File: src/rtl/bp_retire_queue.sv
// In-order retire queue for predicted branches.
// Feeds resolved outcomes back to the predictor and flushes on a mispredict.
module bp_retire_queue #(
    parameter  int DEPTH  = 16,
    localparam int SLOT_W = $clog2(DEPTH),
    localparam int IDX_W  = SLOT_W + 1
) (
    input  logic              clk,
    input  logic              rst_n,
    input  logic              alloc_valid,
    input  logic              alloc_cond,
    input  logic              alloc_direct,
    input  logic              alloc_return,
    input  logic [31:0]       alloc_pc,
    input  logic              alloc_pred_taken,
    input  logic [31:0]       alloc_pred_target,
    input  logic [IDX_W-1:0]  alloc_index,
    output logic              alloc_ready,
    output logic [SLOT_W-1:0] alloc_slot,
    input  logic              res_valid,
    input  logic [SLOT_W-1:0] res_slot,
    input  logic              res_taken,
    input  logic [31:0]       res_target,
    output logic              rt_en_branch,
    output logic              rt_cond_branch,
    output logic              rt_direct_branch,
    output logic              rt_return_branch,
    output logic              rt_branch_taken,
    output logic              rt_prediction_correct,
    output logic [31:0]       rt_pc,
    output logic [31:0]       rt_calculated_pc,
    output logic [IDX_W-1:0]  rt_branch_index,
    output logic              mispredict_flush,
    output logic [SLOT_W:0]   count
);

    localparam logic [SLOT_W:0] FULL = (SLOT_W + 1)'(DEPTH);

    typedef struct packed {
        logic             cond;
        logic             direct;
        logic             ret;
        logic [31:0]      pc;
        logic             pt;
        logic [31:0]      ptgt;
        logic [IDX_W-1:0] idx;
        logic             rt;
        logic [31:0]      rtgt;
    } ent_t;

    ent_t              ent [DEPTH];
    logic [DEPTH-1:0]  vld;
    logic [DEPTH-1:0]  rsv;
    logic [SLOT_W-1:0] head;
    logic [SLOT_W-1:0] tail;

    ent_t h;
    logic ret;
    logic ok;
    logic flush;
    logic do_alloc;
    logic do_res;

    assign alloc_ready = (count < FULL);
    assign alloc_slot  = tail;

    assign h        = ent[head];
    assign ret      = vld[head] && rsv[head];
    assign ok       = (h.rt == h.pt) && (!h.rt || h.rtgt == h.ptgt);
    assign flush    = ret && !ok;
    assign do_alloc = alloc_valid && alloc_ready && !flush;
    assign do_res   = res_valid && vld[res_slot] && !rsv[res_slot] && !flush;

    // Payload carries no reset; the valid/resolved flags gate its use.
    always_ff @(posedge clk) begin
        if (do_alloc) begin
            ent[tail].cond   <= alloc_cond;
            ent[tail].direct <= alloc_direct;
            ent[tail].ret    <= alloc_return;
            ent[tail].pc     <= alloc_pc;
            ent[tail].pt     <= alloc_pred_taken;
            ent[tail].ptgt   <= alloc_pred_target;
            ent[tail].idx    <= alloc_index;
        end
        if (do_res) begin
            ent[res_slot].rt   <= res_taken;
            ent[res_slot].rtgt <= res_target;
        end
    end

    always_ff @(posedge clk or negedge rst_n) begin
        if (!rst_n) begin
            vld                   <= '0;
            rsv                   <= '0;
            head                  <= '0;
            tail                  <= '0;
            count                 <= '0;
            rt_en_branch          <= 1'b0;
            rt_cond_branch        <= 1'b0;
            rt_direct_branch      <= 1'b0;
            rt_return_branch      <= 1'b0;
            rt_branch_taken       <= 1'b0;
            rt_prediction_correct <= 1'b0;
            rt_pc                 <= '0;
            rt_calculated_pc      <= '0;
            rt_branch_index       <= '0;
            mispredict_flush      <= 1'b0;
        end else begin
            rt_en_branch          <= ret;
            rt_cond_branch        <= ret && h.cond;
            rt_direct_branch      <= ret && h.direct;
            rt_return_branch      <= ret && h.ret;
            rt_branch_taken       <= ret && h.rt;
            rt_prediction_correct <= ret && ok;
            rt_pc                 <= ret ? h.pc : '0;
            rt_calculated_pc      <= !ret ? '0 :
                                     h.rt ? h.rtgt : h.pc + 32'd4;
            rt_branch_index       <= ret ? h.idx : '0;
            mispredict_flush      <= flush;
            if (flush) begin
                vld   <= '0;
                rsv   <= '0;
                head  <= '0;
                tail  <= '0;
                count <= '0;
            end else begin
                if (ret) begin
                    vld[head] <= 1'b0;
                    rsv[head] <= 1'b0;
                    head      <= head + 1'b1;
                end
                if (do_alloc) begin
                    vld[tail] <= 1'b1;
                    rsv[tail] <= 1'b0;
                    tail      <= tail + 1'b1;
                end
                if (do_res) begin
                    rsv[res_slot] <= 1'b1;
                end
                count <= count + (SLOT_W + 1)'(do_alloc)
                               - (SLOT_W + 1)'(ret);
            end
        end
    end

endmodule

File: config.mk
export PLATFORM = ihp-sg13g2
export DESIGN_NAME = bp_retire_queue
export DESIGN_NICKNAME = d
export VERILOG_FILES = /design/src/rtl/bp_retire_queue.sv
export SDC_FILE = /design/constraint.sdc
export NUM_CORES = 2
export LEC_CHECK = 0
export BUFFER_PORTS_ARGS = -buffer_cell sg13g2_buf_2
export CORE_MARGIN = 20
export CORE_UTILIZATION = 40
export DETAILED_ROUTE_END_ITERATION = 7
export HOLD_SLACK_MARGIN = 0.15
export PLACE_DENSITY = 0.68
export SYNTH_ARGS = -nofsm -noshare
export SYNTH_HDL_FRONTEND = slang
export SYNTH_SLANG_ARGS = --single-unit
File: constraint.sdc
create_clock -name clk -period 3.2 [get_ports clk]
set_input_delay 0.16 -clock clk [delete_from_list [all_inputs] [get_ports clk]]
set_output_delay 0.16 -clock clk [all_outputs]
set_load 0.03 [all_outputs]
File: ihp-sg13g2_excerpts/config.mk
# From ihp-sg13g2/config.mk (excerpt)
# The design's config.mk overrides what is set with ?=.
export DONT_USE_CELLS += \
sg13g2_lgcp_1 \
sg13g2_sighold \
sg13g2_slgcp_1 \
sg13g2_dfrbp_2
export IO_PLACER_V ?= Metal2
export IO_PLACER_H ?= Metal3
export MIN_ROUTING_LAYER    ?= Metal2
export MAX_ROUTING_LAYER    ?= Metal5
File: ihp-sg13g2_excerpts/tech.lef
# From ihp-sg13g2/lef/sg13g2_tech.lef (excerpt)
LAYER Metal2
  TYPE ROUTING ;
  DIRECTION VERTICAL ;
  PITCH 0.48 ;
  WIDTH 0.20 ;
END Metal2
LAYER Metal3
  TYPE ROUTING ;
  DIRECTION HORIZONTAL ;
  PITCH 0.42 ;
  WIDTH 0.20 ;
END Metal3
LAYER Metal4
  TYPE ROUTING ;
  DIRECTION VERTICAL ;
  PITCH 0.48 ;
  WIDTH 0.20 ;
END Metal4
LAYER Metal5
  TYPE ROUTING ;
  DIRECTION HORIZONTAL ;
  PITCH 0.42 ;
  WIDTH 0.20 ;
END Metal5
# From ihp-sg13g2/lef/sg13g2_stdcell.lef (excerpt)
SITE CoreSite
  CLASS CORE ;
  SIZE 0.48 BY 3.78 ;
END CoreSite
File: ihp-sg13g2_excerpts/setRC.tcl
# From ihp-sg13g2/setRC.tcl (excerpt)
# kohm/um and pF/um, for estimates until the routed wires are extracted.
set_layer_rc -layer Metal2 -resistance 2.53519E-03 -capacitance 1.69121E-04
set_layer_rc -layer Metal3 -resistance 1.54329E-03 -capacitance 1.82832E-04
set_layer_rc -layer Metal4 -resistance 6.31424E-04 -capacitance 1.66454E-04
set_layer_rc -layer Metal5 -resistance 6.84051E-04 -capacitance 8.57431E-05
set_wire_rc -signal -resistance 2.07259E-03 -capacitance 1.73072E-04
set_wire_rc -clock -resistance 2.48603E-03 -capacitance 1.44812E-04
File: ihp-sg13g2_excerpts/cells.lib
/* Parts of the Liberty data used for synthesis and timing (excerpt, values as in the source). It
   holds, for a selection of cell families, the type with the most total area after synthesis. Some
   cells of the worst setup path after layout are included. Delay tables are given for some arcs of
   that path, cut to the rows and columns near its slews and loads. Other cells, attributes and
   tables are omitted. */
/* ihp-sg13g2/lib/sg13g2_stdcell_typ_1p20V_25C.lib */
library (sg13g2_stdcell_typ_1p20V_25C) {
  delay_model : table_lookup;
  capacitive_load_unit (1,pf);
  leakage_power_unit : "1pW";
  time_unit : "1ns";
  voltage_unit : "1V";
  input_threshold_pct_fall : 50;
  input_threshold_pct_rise : 50;
  nom_temperature : 25;
  nom_voltage : 1.2;
  output_threshold_pct_fall : 50;
  output_threshold_pct_rise : 50;
  slew_lower_threshold_pct_fall : 20;
  slew_lower_threshold_pct_rise : 20;
  slew_upper_threshold_pct_fall : 80;
  slew_upper_threshold_pct_rise : 80;
  operating_conditions (sg13g2_stdcell_typ_1p20V_25C) {
    process : 1;
    temperature : 25;
    voltage : 1.2;
  }
  lu_table_template (TIMING_DELAY_7x7ds1) {
    variable_1 : input_net_transition;
    variable_2 : total_output_net_capacitance;
  }
  cell (sg13g2_a22oi_1) {
    area : 10.8486;
    cell_leakage_power : 138.865;
    pin (Y) {
      direction : "output";
      function : "!((A1*A2)+(B1*B2))";
      max_capacitance : 0.3;
    }
    pin (A1) {
      direction : "input";
      capacitance : 0.00310361;
      rise_capacitance : 0.00308057;
      fall_capacitance : 0.00312665;
    }
    pin (A2) {
      direction : "input";
      capacitance : 0.00309569;
      rise_capacitance : 0.00314706;
      fall_capacitance : 0.00304433;
    }
    pin (B1) {
      direction : "input";
      capacitance : 0.00303787;
      rise_capacitance : 0.00317505;
      fall_capacitance : 0.0029007;
    }
    pin (B2) {
      direction : "input";
      capacitance : 0.00301539;
      rise_capacitance : 0.00307879;
      fall_capacitance : 0.002952;
    }
  }
  cell (sg13g2_buf_4) {
    area : 14.5152;
    pin (X) {
      direction : "output";
      function : "A";
      max_capacitance : 1.2;
      timing () {
        related_pin : "A";
        timing_sense : positive_unate;
        timing_type : combinational;
        cell_rise (TIMING_DELAY_7x7ds1) {
          index_1 ("0.0186, 0.0966, 0.174");
          index_2 ("0.001, 0.0936");
          values ( \
            "0.0708627, 0.146472", \
            "0.112562, 0.189354", \
            "0.142069, 0.221334" \
          );
        }
      }
    }
    pin (A) {
      direction : "input";
      capacitance : 0.00370215;
      rise_capacitance : 0.0038592;
      fall_capacitance : 0.00354511;
    }
  }
  cell (sg13g2_buf_8) {
    area : 23.5872;
    cell_leakage_power : 692.69;
    pin (X) {
      direction : "output";
      function : "A";
      max_capacitance : 2.4;
    }
    pin (A) {
      direction : "input";
      capacitance : 0.00856578;
      rise_capacitance : 0.00870885;
      fall_capacitance : 0.00842272;
    }
  }
  cell (sg13g2_dfrbpq_1) {
    area : 48.9888;
    cell_leakage_power : 510.516;
    pin (Q) {
      direction : "output";
      function : "IQ";
      max_capacitance : 0.3;
    }
    pin (CLK) {
      direction : "input";
      capacitance : 0.00276968;
      rise_capacitance : 0.00296935;
      fall_capacitance : 0.00253673;
    }
    pin (D) {
      direction : "input";
      capacitance : 0.00141962;
      rise_capacitance : 0.00140953;
      fall_capacitance : 0.00142972;
    }
    pin (RESET_B) {
      direction : "input";
      capacitance : 0.00508666;
      rise_capacitance : 0.00509659;
      fall_capacitance : 0.00507838;
    }
    ff (IQ,IQN) {
      clear : "RESET_B'";
      clocked_on : "CLK";
      next_state : "D";
    }
  }
  cell (sg13g2_dfrbpq_2) {
    area : 50.8032;
    pin (Q) {
      direction : "output";
      function : "IQ";
      max_capacitance : 0.6;
      timing () {
        related_pin : "CLK";
        timing_sense : non_unate;
        timing_type : rising_edge;
        cell_rise (TIMING_DELAY_7x7ds1) {
          index_1 ("0.0186, 0.0966, 0.174");
          index_2 ("0.001, 0.0468, 0.078");
          values ( \
            "0.167479, 0.239245, 0.282804", \
            "0.205028, 0.276785, 0.320311", \
            "0.230715, 0.302456, 0.345941" \
          );
        }
      }
    }
    pin (CLK) {
      direction : "input";
      capacitance : 0.00277906;
      rise_capacitance : 0.00297907;
      fall_capacitance : 0.00254571;
    }
    pin (D) {
      direction : "input";
      capacitance : 0.00142328;
      rise_capacitance : 0.00141333;
      fall_capacitance : 0.00143324;
    }
    pin (RESET_B) {
      direction : "input";
      capacitance : 0.00513072;
      rise_capacitance : 0.00514108;
      fall_capacitance : 0.00512209;
    }
    ff (IQ,IQN) {
      clear : "RESET_B'";
      clocked_on : "CLK";
      next_state : "D";
    }
  }
  cell (sg13g2_mux2_1) {
    area : 18.144;
    cell_leakage_power : 246.339;
    pin (X) {
      direction : "output";
      function : "(!S*A0)+(S*A1)";
      max_capacitance : 0.3;
    }
    pin (A0) {
      direction : "input";
      capacitance : 0.00278055;
      rise_capacitance : 0.00282301;
      fall_capacitance : 0.00273808;
    }
    pin (A1) {
      direction : "input";
      capacitance : 0.00288461;
      rise_capacitance : 0.0029269;
      fall_capacitance : 0.00284232;
    }
    pin (S) {
      direction : "input";
      capacitance : 0.00505031;
      rise_capacitance : 0.00509659;
      fall_capacitance : 0.00500403;
    }
  }
  cell (sg13g2_mux4_1) {
    area : 38.1024;
    pin (X) {
      direction : "output";
      function : "(A0*(!S0*!S1))+(A1*(S0*!S1))+(A2*(!S0*S1))+(A3*(S0*S1))";
      max_capacitance : 0.3;
      timing () {
        related_pin : "A3";
        timing_sense : positive_unate;
        timing_type : combinational;
        cell_fall (TIMING_DELAY_7x7ds1) {
          index_1 ("0.0186, 0.0966");
          index_2 ("0.001, 0.0234, 0.039, 0.0648");
          values ( \
            "0.171646, 0.252591, 0.292632, 0.35304", \
            "0.202228, 0.283032, 0.323331, 0.383775" \
          );
        }
      }
    }
    pin (A0) {
      direction : "input";
      capacitance : 0.0027824;
      rise_capacitance : 0.00282588;
      fall_capacitance : 0.00273892;
    }
    pin (A1) {
      direction : "input";
      capacitance : 0.00275974;
      rise_capacitance : 0.00280055;
      fall_capacitance : 0.00271894;
    }
    pin (A2) {
      direction : "input";
      capacitance : 0.00278105;
      rise_capacitance : 0.0028228;
      fall_capacitance : 0.0027393;
    }
    pin (A3) {
      direction : "input";
      capacitance : 0.00284281;
      rise_capacitance : 0.00288339;
      fall_capacitance : 0.00280222;
    }
    pin (S0) {
      direction : "input";
      capacitance : 0.00824878;
      rise_capacitance : 0.00983066;
      fall_capacitance : 0.0066669;
    }
    pin (S1) {
      direction : "input";
      capacitance : 0.00501805;
      rise_capacitance : 0.0050733;
      fall_capacitance : 0.0049628;
    }
  }
  cell (sg13g2_nand2_1) {
    area : 7.2576;
    cell_leakage_power : 81.2456;
    pin (Y) {
      direction : "output";
      function : "!(A*B)";
      max_capacitance : 0.3;
    }
    pin (A) {
      direction : "input";
      capacitance : 0.00288593;
      rise_capacitance : 0.00292764;
      fall_capacitance : 0.00284422;
    }
    pin (B) {
      direction : "input";
      capacitance : 0.00297812;
      rise_capacitance : 0.00309603;
      fall_capacitance : 0.0028602;
    }
  }
  cell (sg13g2_nand4_1) {
    area : 10.8864;
    pin (Y) {
      direction : "output";
      function : "!(A*B*C*D)";
      max_capacitance : 0.3;
      timing () {
        related_pin : "A";
        timing_sense : negative_unate;
        timing_type : combinational;
        cell_fall (TIMING_DELAY_7x7ds1) {
          index_1 ("0.0966, 0.174, 0.3294, 0.6408");
          index_2 ("0.001, 0.0234");
          values ( \
            "0.0832838, 0.269501", \
            "0.101703, 0.302745", \
            "0.128065, 0.362824", \
            "0.166688, 0.458366" \
          );
        }
      }
    }
    pin (A) {
      direction : "input";
      capacitance : 0.00287103;
      rise_capacitance : 0.00290247;
      fall_capacitance : 0.00283958;
    }
    pin (B) {
      direction : "input";
      capacitance : 0.00301034;
      rise_capacitance : 0.00310698;
      fall_capacitance : 0.00291369;
    }
    pin (C) {
      direction : "input";
      capacitance : 0.00302907;
      rise_capacitance : 0.00313842;
      fall_capacitance : 0.00291972;
    }
    pin (D) {
      direction : "input";
      capacitance : 0.00299934;
      rise_capacitance : 0.00312127;
      fall_capacitance : 0.00287742;
    }
  }
}
**After elaboration in Yosys (flattened, before gate mapping)**

Memories as Yosys holds them, arrays and structs flattened.
Index checks and enable logic that the tools add are counted.

- Reductions and logical operators: 23
- Bitwise logic cells: 7
- Equal/unequal tests: 2
- Div/mod/pow operators: 0
- Muxes and demuxes: 37
- Shift-type cells: 0
- Multipliers: 0
- $add $sub $neg: 5
- Order comparisons: 7

Operators by type and width:

| kind | count |
|---|---|
| 2-to-1 mux 16 bit | 10 |
| 2-to-1 mux 32 bit | 3 |
| AND 16 bit | 3 |
| adder 32 x 3 -> 32 bit, second input constant | 1 |
| == test 32 bit | 1 |
| inverter 16 bit | 2 |
| bitwise OR 16 bit | 2 |
| binary-select mux 1 bit (select 4 bit) | 4 |
| logical AND 1 bit | 16 |
| 2-to-1 mux 4 bit | 4 |
| < comparator 4 x 5 -> 1 bit, second input constant | 3 |
| demux 1 bit (select 4 bit) | 3 |
| greater-or-equal comparator 4 x 1 -> 1 bit, second input constant | 3 |
| 2-to-1 mux 1 bit | 11 |
| 2-to-1 mux 5 bit | 2 |
| adder 4 x 1 -> 4 bit, second input constant | 2 |
| adder 5 x 1 -> 5 bit | 1 |
| < comparator 5 bit, second input constant | 1 |
| subtractor 5 x 1 -> 5 bit | 1 |
| logical NOT 1 bit | 4 |
| nonzero test 2 bit | 2 |
| == test 1 bit | 1 |
| logical OR 1 bit | 1 |

- Bits in registers: 121
- Bits in latches: 0
- RAM bits: 1,696
- Input port bits: 114
- Output and inout port bits: 86
- Logic and storage cells: 97
- Memory bits (read-only): 0
- Memories: 1

Memory list:

| memory | words | bits a word | read ports | clocked after Yosys merged registers in | write ports | RTL line | source |
|---|---|---|---|---|---|---|---|
| ent | 16 | 106 | 1 | 0 | 2 | 51 | `ent_t ent [DEPTH];` |

**Depth between registers and ports, before layout**

- Depth after elaboration: 14
- Mapped depth: 19
- Gate-level depth less buffers: 9

**Worst setup path after synthesis**

Ideal clock, no wire load.

- Path type: flip-flop to flip-flop
- Start: reg head[0]
- End: mem ent[10][56] in the netlist's numbering
- Setup slack: 0.972 ns
- Path buffers: 10
- Clock period less this slack: 2.228 ns
- Arrival time: 2.106 ns
- Stages on the path, launching flop included: 20
- Required time: 3.078 ns
- Library setup time: 0.122 ns
- Path through: dfrbpq_1 buf_8 buf_16 buf_16 buf_16 mux4_1 a22oi_1 nand2_1 xor2_1 nor4_1 and4_1 buf_8 nand3_1 buf_4 buf_8 a21oi_2 buf_2 buf_8 buf_8 mux2_1

RTL lines:

| what | RTL line | source |
|---|---|---|
| from (decl) | 54 | `logic [SLOT_W-1:0] head;` |
| from (signal assigned) | 130 | `head <= head + 1'b1;` |
| to (decl) | 51 |  |

**Final worst setup path**

- Start: reg head[0]
- End: reg head[0]

- Word-level cells in the longest chain between the ends: 7
- Elaborated cells between the ends (all ways): 17
- Classes of those cells: add/sub: 1; eq/ne: 2; mux: 6; reduce/logical: 7; memory: 1

Ends and longest elaborated chain:

| what | RTL line | source |
|---|---|---|
| memory read (16 x 106 bit) | n/a |  |
| == test 32 bit or logical NOT 1 bit (tied branches) | 69 | `assign ok = (h.rt == h.pt) && (!h.rt \|\| h.rtgt == h.ptgt);` |
| logical OR 1 bit | 69 |  |
| logical AND 1 bit | 69 |  |
| logical NOT 1 bit | 70 | `assign flush = ret && !ok;` |
| logical AND 1 bit | 70 |  |
| 2-to-1 mux 4 bit or nonzero test 2 bit (tied branches) | n/a |  |

Parallel ways exist; a longest one is shown, timed or not. The select of a mux whose other input is x is not followed.
A chain may end at the register's enable or synchronous reset.

**Use of the excerpt's cells after synthesis**

Cells by type:

| library cell | count | total area (µm²) |
|---|---|---|
| dfrbpq_1 | 1,817 | 89,012.6 |
| mux2_1 | 1,697 | 30,790.4 |
| mux4_1 | 482 | 18,365.4 |
| buf_8 | 177 | 4,174.9 |
| buf_4 | 118 | 1,712.8 |
| a22oi_1 | 127 | 1,377.8 |
| nand2_1 | 126 | 914.5 |
| nand4_1 | 15 | 163.3 |
| other types (30) | 804 | 8,170.2 |
| all cells | 5,363 | 154,681.9 |

**Cell delays on the worst setup path of the routed design**

With extracted wires. A load is pins plus wire; the timer also models wire resistance, so a delay can differ from the table's value at that load.

- Path type: flip-flop to flip-flop
- Launch clock arrival: 0.4394 ns

Arcs:

| library cell | pins | edge in and out | wire delay to the input (ns) | input transition (ns) | fanout | output load (pF) | cell delay (ns) |
|---|---|---|---|---|---|---|---|
| dfrbpq_2 | CLK->Q | rise->rise | 0.0000 | 0.0241 | 4 | 0.0394 | 0.2300 |
| buf_8 | A->X | rise->rise | 0.0005 | 0.0899 | 8 | 0.0720 | 0.1173 |
| buf_8 | A->X | rise->rise | 0.0029 | 0.0500 | 7 | 0.0837 | 0.1011 |
| buf_4 | A->X | rise->rise | 0.0041 | 0.0548 | 8 | 0.0891 | 0.1620 |
| buf_4 | A->X | rise->rise | 0.0007 | 0.1033 | 7 | 0.0927 | 0.1904 |
| mux4_1 | S0->X | rise->fall | 0.0016 | 0.1074 | 1 | 0.0067 | 0.2586 |
| mux4_1 | A3->X | fall->fall | 0.0001 | 0.0485 | 2 | 0.0340 | 0.2913 |
| xnor2_1 | A->Y | fall->rise | 0.0006 | 0.1336 | 1 | 0.0235 | 0.2319 |
| nand4_1 | A->Y | rise->fall | 0.0008 | 0.2198 | 1 | 0.0065 | 0.1609 |
| nor3_2 | C->Y | fall->rise | 0.0001 | 0.1319 | 3 | 0.0149 | 0.1429 |
| buf_1 | A->X | rise->rise | 0.0003 | 0.1367 | 5 | 0.0322 | 0.1845 |
| and4_1 | B->X | rise->rise | 0.0008 | 0.1375 | 2 | 0.0080 | 0.1960 |
| nor2_1 | A->Y | rise->fall | 0.0000 | 0.0619 | 2 | 0.0273 | 0.1112 |
| o21ai_1 | A1->Y | fall->rise | 0.0006 | 0.1113 | 1 | 0.0512 | 0.4516 |
| buf_2 | A->X | rise->rise | 0.0029 | 0.5265 | 1 | 0.0033 | 0.1875 |

- Arrival time: 3.4726 ns
- Required time: 3.5205 ns
- Setup slack: 0.0479 ns

==> parameters.txt <==
Parameter                              Value

Finish
  Final instance area ... 190,900 um2
  Antenna diodes ... 0
  Final nets ... 8,240
  Layout cell share with drive strength beyond 1 ... 0.1358
  Synth-to-Final Area Change ... 23.43%
  Finished Layout Cells ... 8,154

Timing
  Number of max-fanout violations in the final report ... 1
  Final period utilization ... 0.9850
  Post-Route Setup TNS ... 0 ns
  Pin slew with the least headroom to its limit ... 0.5265 ns
  Setup violations, final ... 0
  Number of max-slew violations in the final report ... 0
  Headroom to the max-slew limit ... 0.7900
  Clock skew ... 0.02690 ns
  Number of hold-slack violations in the final timing report ... 0
  Setup repair after global routing missed its margin ... true
  Achievable Freq ... 0.3173 GHz
  Minimum setup slack in the final design ... 0.04793 ns
  Clock period minus final worst setup slack ... 3.152 ns

Global route
  Initial antenna violation count ... 21
  Vias in the first global route ... 55,118
  Overflow after GRT ... 0
  First-pass GRT wire length ... 466.8 mm
  Total GRT Usage ... 0.09338
  Maximum number of pins on one net before global-route repair ... 17

Placement
  Place WS ... -0.1869 ns
  Number of buffer cells added on primary ports ... 199
  Cell area after placement ... 173,000 um2
  Routability congestion estimate ... 0.5126
  Half-perimeter wire length of the detailed placement result ... 246.7 mm
  Cell total after placement ... 7,662

Power
  Worst ir drop on vdd ... 20.55 mV
  Comb power frac ... 0.255
  Clock power frac ... 0.238
  Fraction of power spent switching nets ... 0.2223
  Flop pwr share ... 0.507
  Static Leakage ... 13,660 nW
  Switching power summed over all nets ... 21.20 mW
  Power density cells ... 499.5 nW/um2
  Internal Power ... 74.15 mW

Worst setup path
  Category of cells accounting for the largest share of critical-path delay ... buffers and inverters
  Critical Path Source Type ... register
  Arrival time reported for the critical path endpoint ... 3.47 ns
  Crit-path slowest cell ... sg13g2_o21ai_1
  Startpoint-to-endpoint class of the critical path ... register to register
  Crit path buffers/inverters ... 6
  Worst stage delay on the critical path ... 0.45 ns
  CP endpoint kind ... register
  Maximum fanout along the worst path ... 8
  Cell-by-cell trace of the critical path ... buf_8 -> buf_8 -> buf_4 -> buf_4 -> mux4_1 -> mux4_1 -> xnor2_1 -> nand4_1 -> nor3_2 -> buf_1 -> and4_1 -> nor2_1 -> o21ai_1 -> buf_2
  Required time worst endpoint ... 3.52 ns

Run status
  Violations in the final reports ... fanout limit
  Status ... finished, violations left

Hold path
  Classification of the worst-slack hold path ... input pin to register

Synth
  Distinct cells, synth ... 38
  Post-Synthesis Cell Area ... 154,700 um2
  Synthesized instance count ... 5,363
  Warnings, synthesis ... 1
  Mean cell area of the mapped netlist ... 28.84 um2
  Number of synthesized register bits ... 1,817
  Fraction of the yosys area taken by sequential cells ... 0.5755

Detailed routing
  Vias ... 49,712
  Number of nets with antenna violations after detailed routing ... 0
  Detailed Route WL ... 324.7 mm
  # DRC ... 0
  Vias per Instance ... 6.097
  First-pass iteration count of the detailed router ... 5
  Routed length per instance ... 39.82 um
  Violation count after the first detailed-route iteration ... 1,946

Clock tree
  TritonCTS clock tree ... built
  CTS HTree Levels ... 6
  Max Buffers Root-to-Sink ... 4
  Num CTS Buffers ... 309
  Clock root buffer ... sg13g2_buf_16
  Clock Sink Count ... 1,817
  Clock input transition at the sequential cells of the worst setup and hold paths ... 0.03 ns
  Worst-skew pair later-pin latency ... 0.46 ns

Floorplan
  Core region area ... 383,000 um2
  DIE WIDTH ... 661.9 um
  Number of I/O pins ... 200
  Die Span Y ... 661.9 um
  Area of the die ... 438,100 um2
  Std-Cell Rows ... 163
  Starting utilization of the core area ... 0.4039
  Tapcell Cnt ... 0

Flow run
  Number of maximum-capacitance violations ... 0
==> per-layer routing <==
layer | track usage | wire length [um]
Metal5 | 0 | 390
Metal4 | 0.0008208 | 4394
Metal3 | 0.1656 | 156300
Metal2 | 0.2105 | 163600
==> power groups by stage <==
stage	Sequential [mW]	Combinational (mW)	Clock [mW]
2_1_floorplan	47.2	17.6	0
5_1_grt	49.0	25.9	23.7
3_3_place_gp	48.2	23.6	0
4_1_cts	48.3	24.2	22.8
3_5_place_dp	48.6	23.8	0
6_report	48.3	24.3	22.7
==> worst paths after layout <==
path	from	endpoint	cells after the start	slack, ns
max	head[0]	head[0]	14	0.05
max in group asynchronous	rst_n	head[0]	5	1.84
max reg2reg	head[0]	head[0]	14	0.05
min	res_slot[0]	rsv[9]	4	0.29
min reg2reg	vld[3]	vld[3]	2	0.31
min in group asynchronous	rst_n	rt_branch_index[2]	2	0.41
==> what timing repair did <==
action,CTS,global route
hold buffers,134,5
endpoints found under the setup margin,1334,1454
endpoints found under the hold margin,1543,6
gates resized for setup,18,35
setup buffers,4,10
pin swaps,2,9
==> placed cells by master, fill, tap and decap left out, types with 7 or more instances in the layout <==
master and n:
sg13g2_dfrbpq_1 1814, sg13g2_dlygate4sd3_1 139, sg13g2_nand4_1 15, sg13g2_a21oi_1 49, sg13g2_a21o_1 12, sg13g2_nand2b_1 17, sg13g2_nor3_1 15, sg13g2_mux2_1 1697
sg13g2_buf_1 528, sg13g2_mux4_1 482, sg13g2_nor2_1 75, sg13g2_o21ai_1 74, sg13g2_xor2_1 26, sg13g2_buf_16 392, sg13g2_xnor2_1 36, sg13g2_nand3_1 18
sg13g2_a22oi_1 127, sg13g2_nor2b_1 44, sg13g2_inv_1 16, sg13g2_nand2_1 117, sg13g2_buf_4 141, sg13g2_buf_2 353, sg13g2_buf_8 176, sg13g2_and2_1 14
sg13g2_nand3b_1 9, sg13g2_a21oi_2 12, sg13g2_nor4_1 7, sg13g2_tiehi 1696, sg13g2_nand2_2 11
==> kinds of logic (layout without fill, tap and decap cells) <==
family          count (synthesis)  in the layout  synth area share
mux                          2179           2179            0.3178
flops                        1817           1817            0.5755
buf+inv                       651           1747           0.06152
simple gates                  379            379           0.02124
compound gates                274            274           0.01813
xor+xnor                       62             62          0.005818
other cells                     1           1696        0.00004692
==> worst reg2reg max path: cells and delay by family (launching register included) <==
kind / cells / stage delay [ns]
flops: 1 / 0.23
mux: 2 / 0.55
simple gates: 4 / 0.61
compound gates: 1 / 0.45
xor+xnor: 1 / 0.23
buf+inv: 6 / 0.95
==> through the flow <==
step,power [mW],hold WS [ns],util
6_report,95.37,0.2914,0.4985
5_1_grt,98.58,0.1528,0.4985
4_1_cts,95.37,0.1507,0.4976
3_5_place_dp,72.39,0.3040,0.4516
3_3_place_gp,71.81,0.2961,0.4516
2_1_floorplan,64.84,0.2570,-
==> synthesized netlist by cell type (all sizes together) <==
library cell | n | area share
buf | 634 | 0.061
inv | 17 | 0.00061
xnor2 | 36 | 0.0034
or2 | 6 | 0.00035
and4 | 4 | 0.00038
nor4 | 10 | 0.00091
and2 | 19 | 0.0011
a21oi | 61 | 0.0039
and3 | 5 | 0.00041
nand4 | 15 | 0.0011
mux2 | 1697 | 0.20
xor2 | 26 | 0.0024
tiehi | 1 | 0.000047
mux4 | 482 | 0.12
nand3 | 18 | 0.0011
nor3 | 18 | 0.0012
a22oi | 127 | 0.0089
nand2b | 17 | 0.0010
nor2b | 46 | 0.0027
o21ai | 74 | 0.0043
or4 | 3 | 0.00028
nand3b | 9 | 0.00074
nand2 | 128 | 0.0061
dfrbpq | 1817 | 0.58
a21o | 12 | 0.00099
nor2 | 78 | 0.0037
or3 | 3 | 0.00025
==> sequential cells by signal (all words and copies together), names as in the netlist, 4 cells and up <==
register and count:
ent 1696, rt_calculated_pc 32, rt_pc 32, rsv 16
vld 16, count 5, rt_branch_index 5, alloc_slot 4
head 4
==> layout make-up <==
type	count	area (um2)
timing repair buffer	1391	17970
inverter	17	94.35
clock inverter	1	10.89
clock buffer	338	15310
fill	19735	192100
sequential	1817	89020
tie	1696	12310
multi-input combinational	2894	56210
Power figures use the tool's default switching activity.
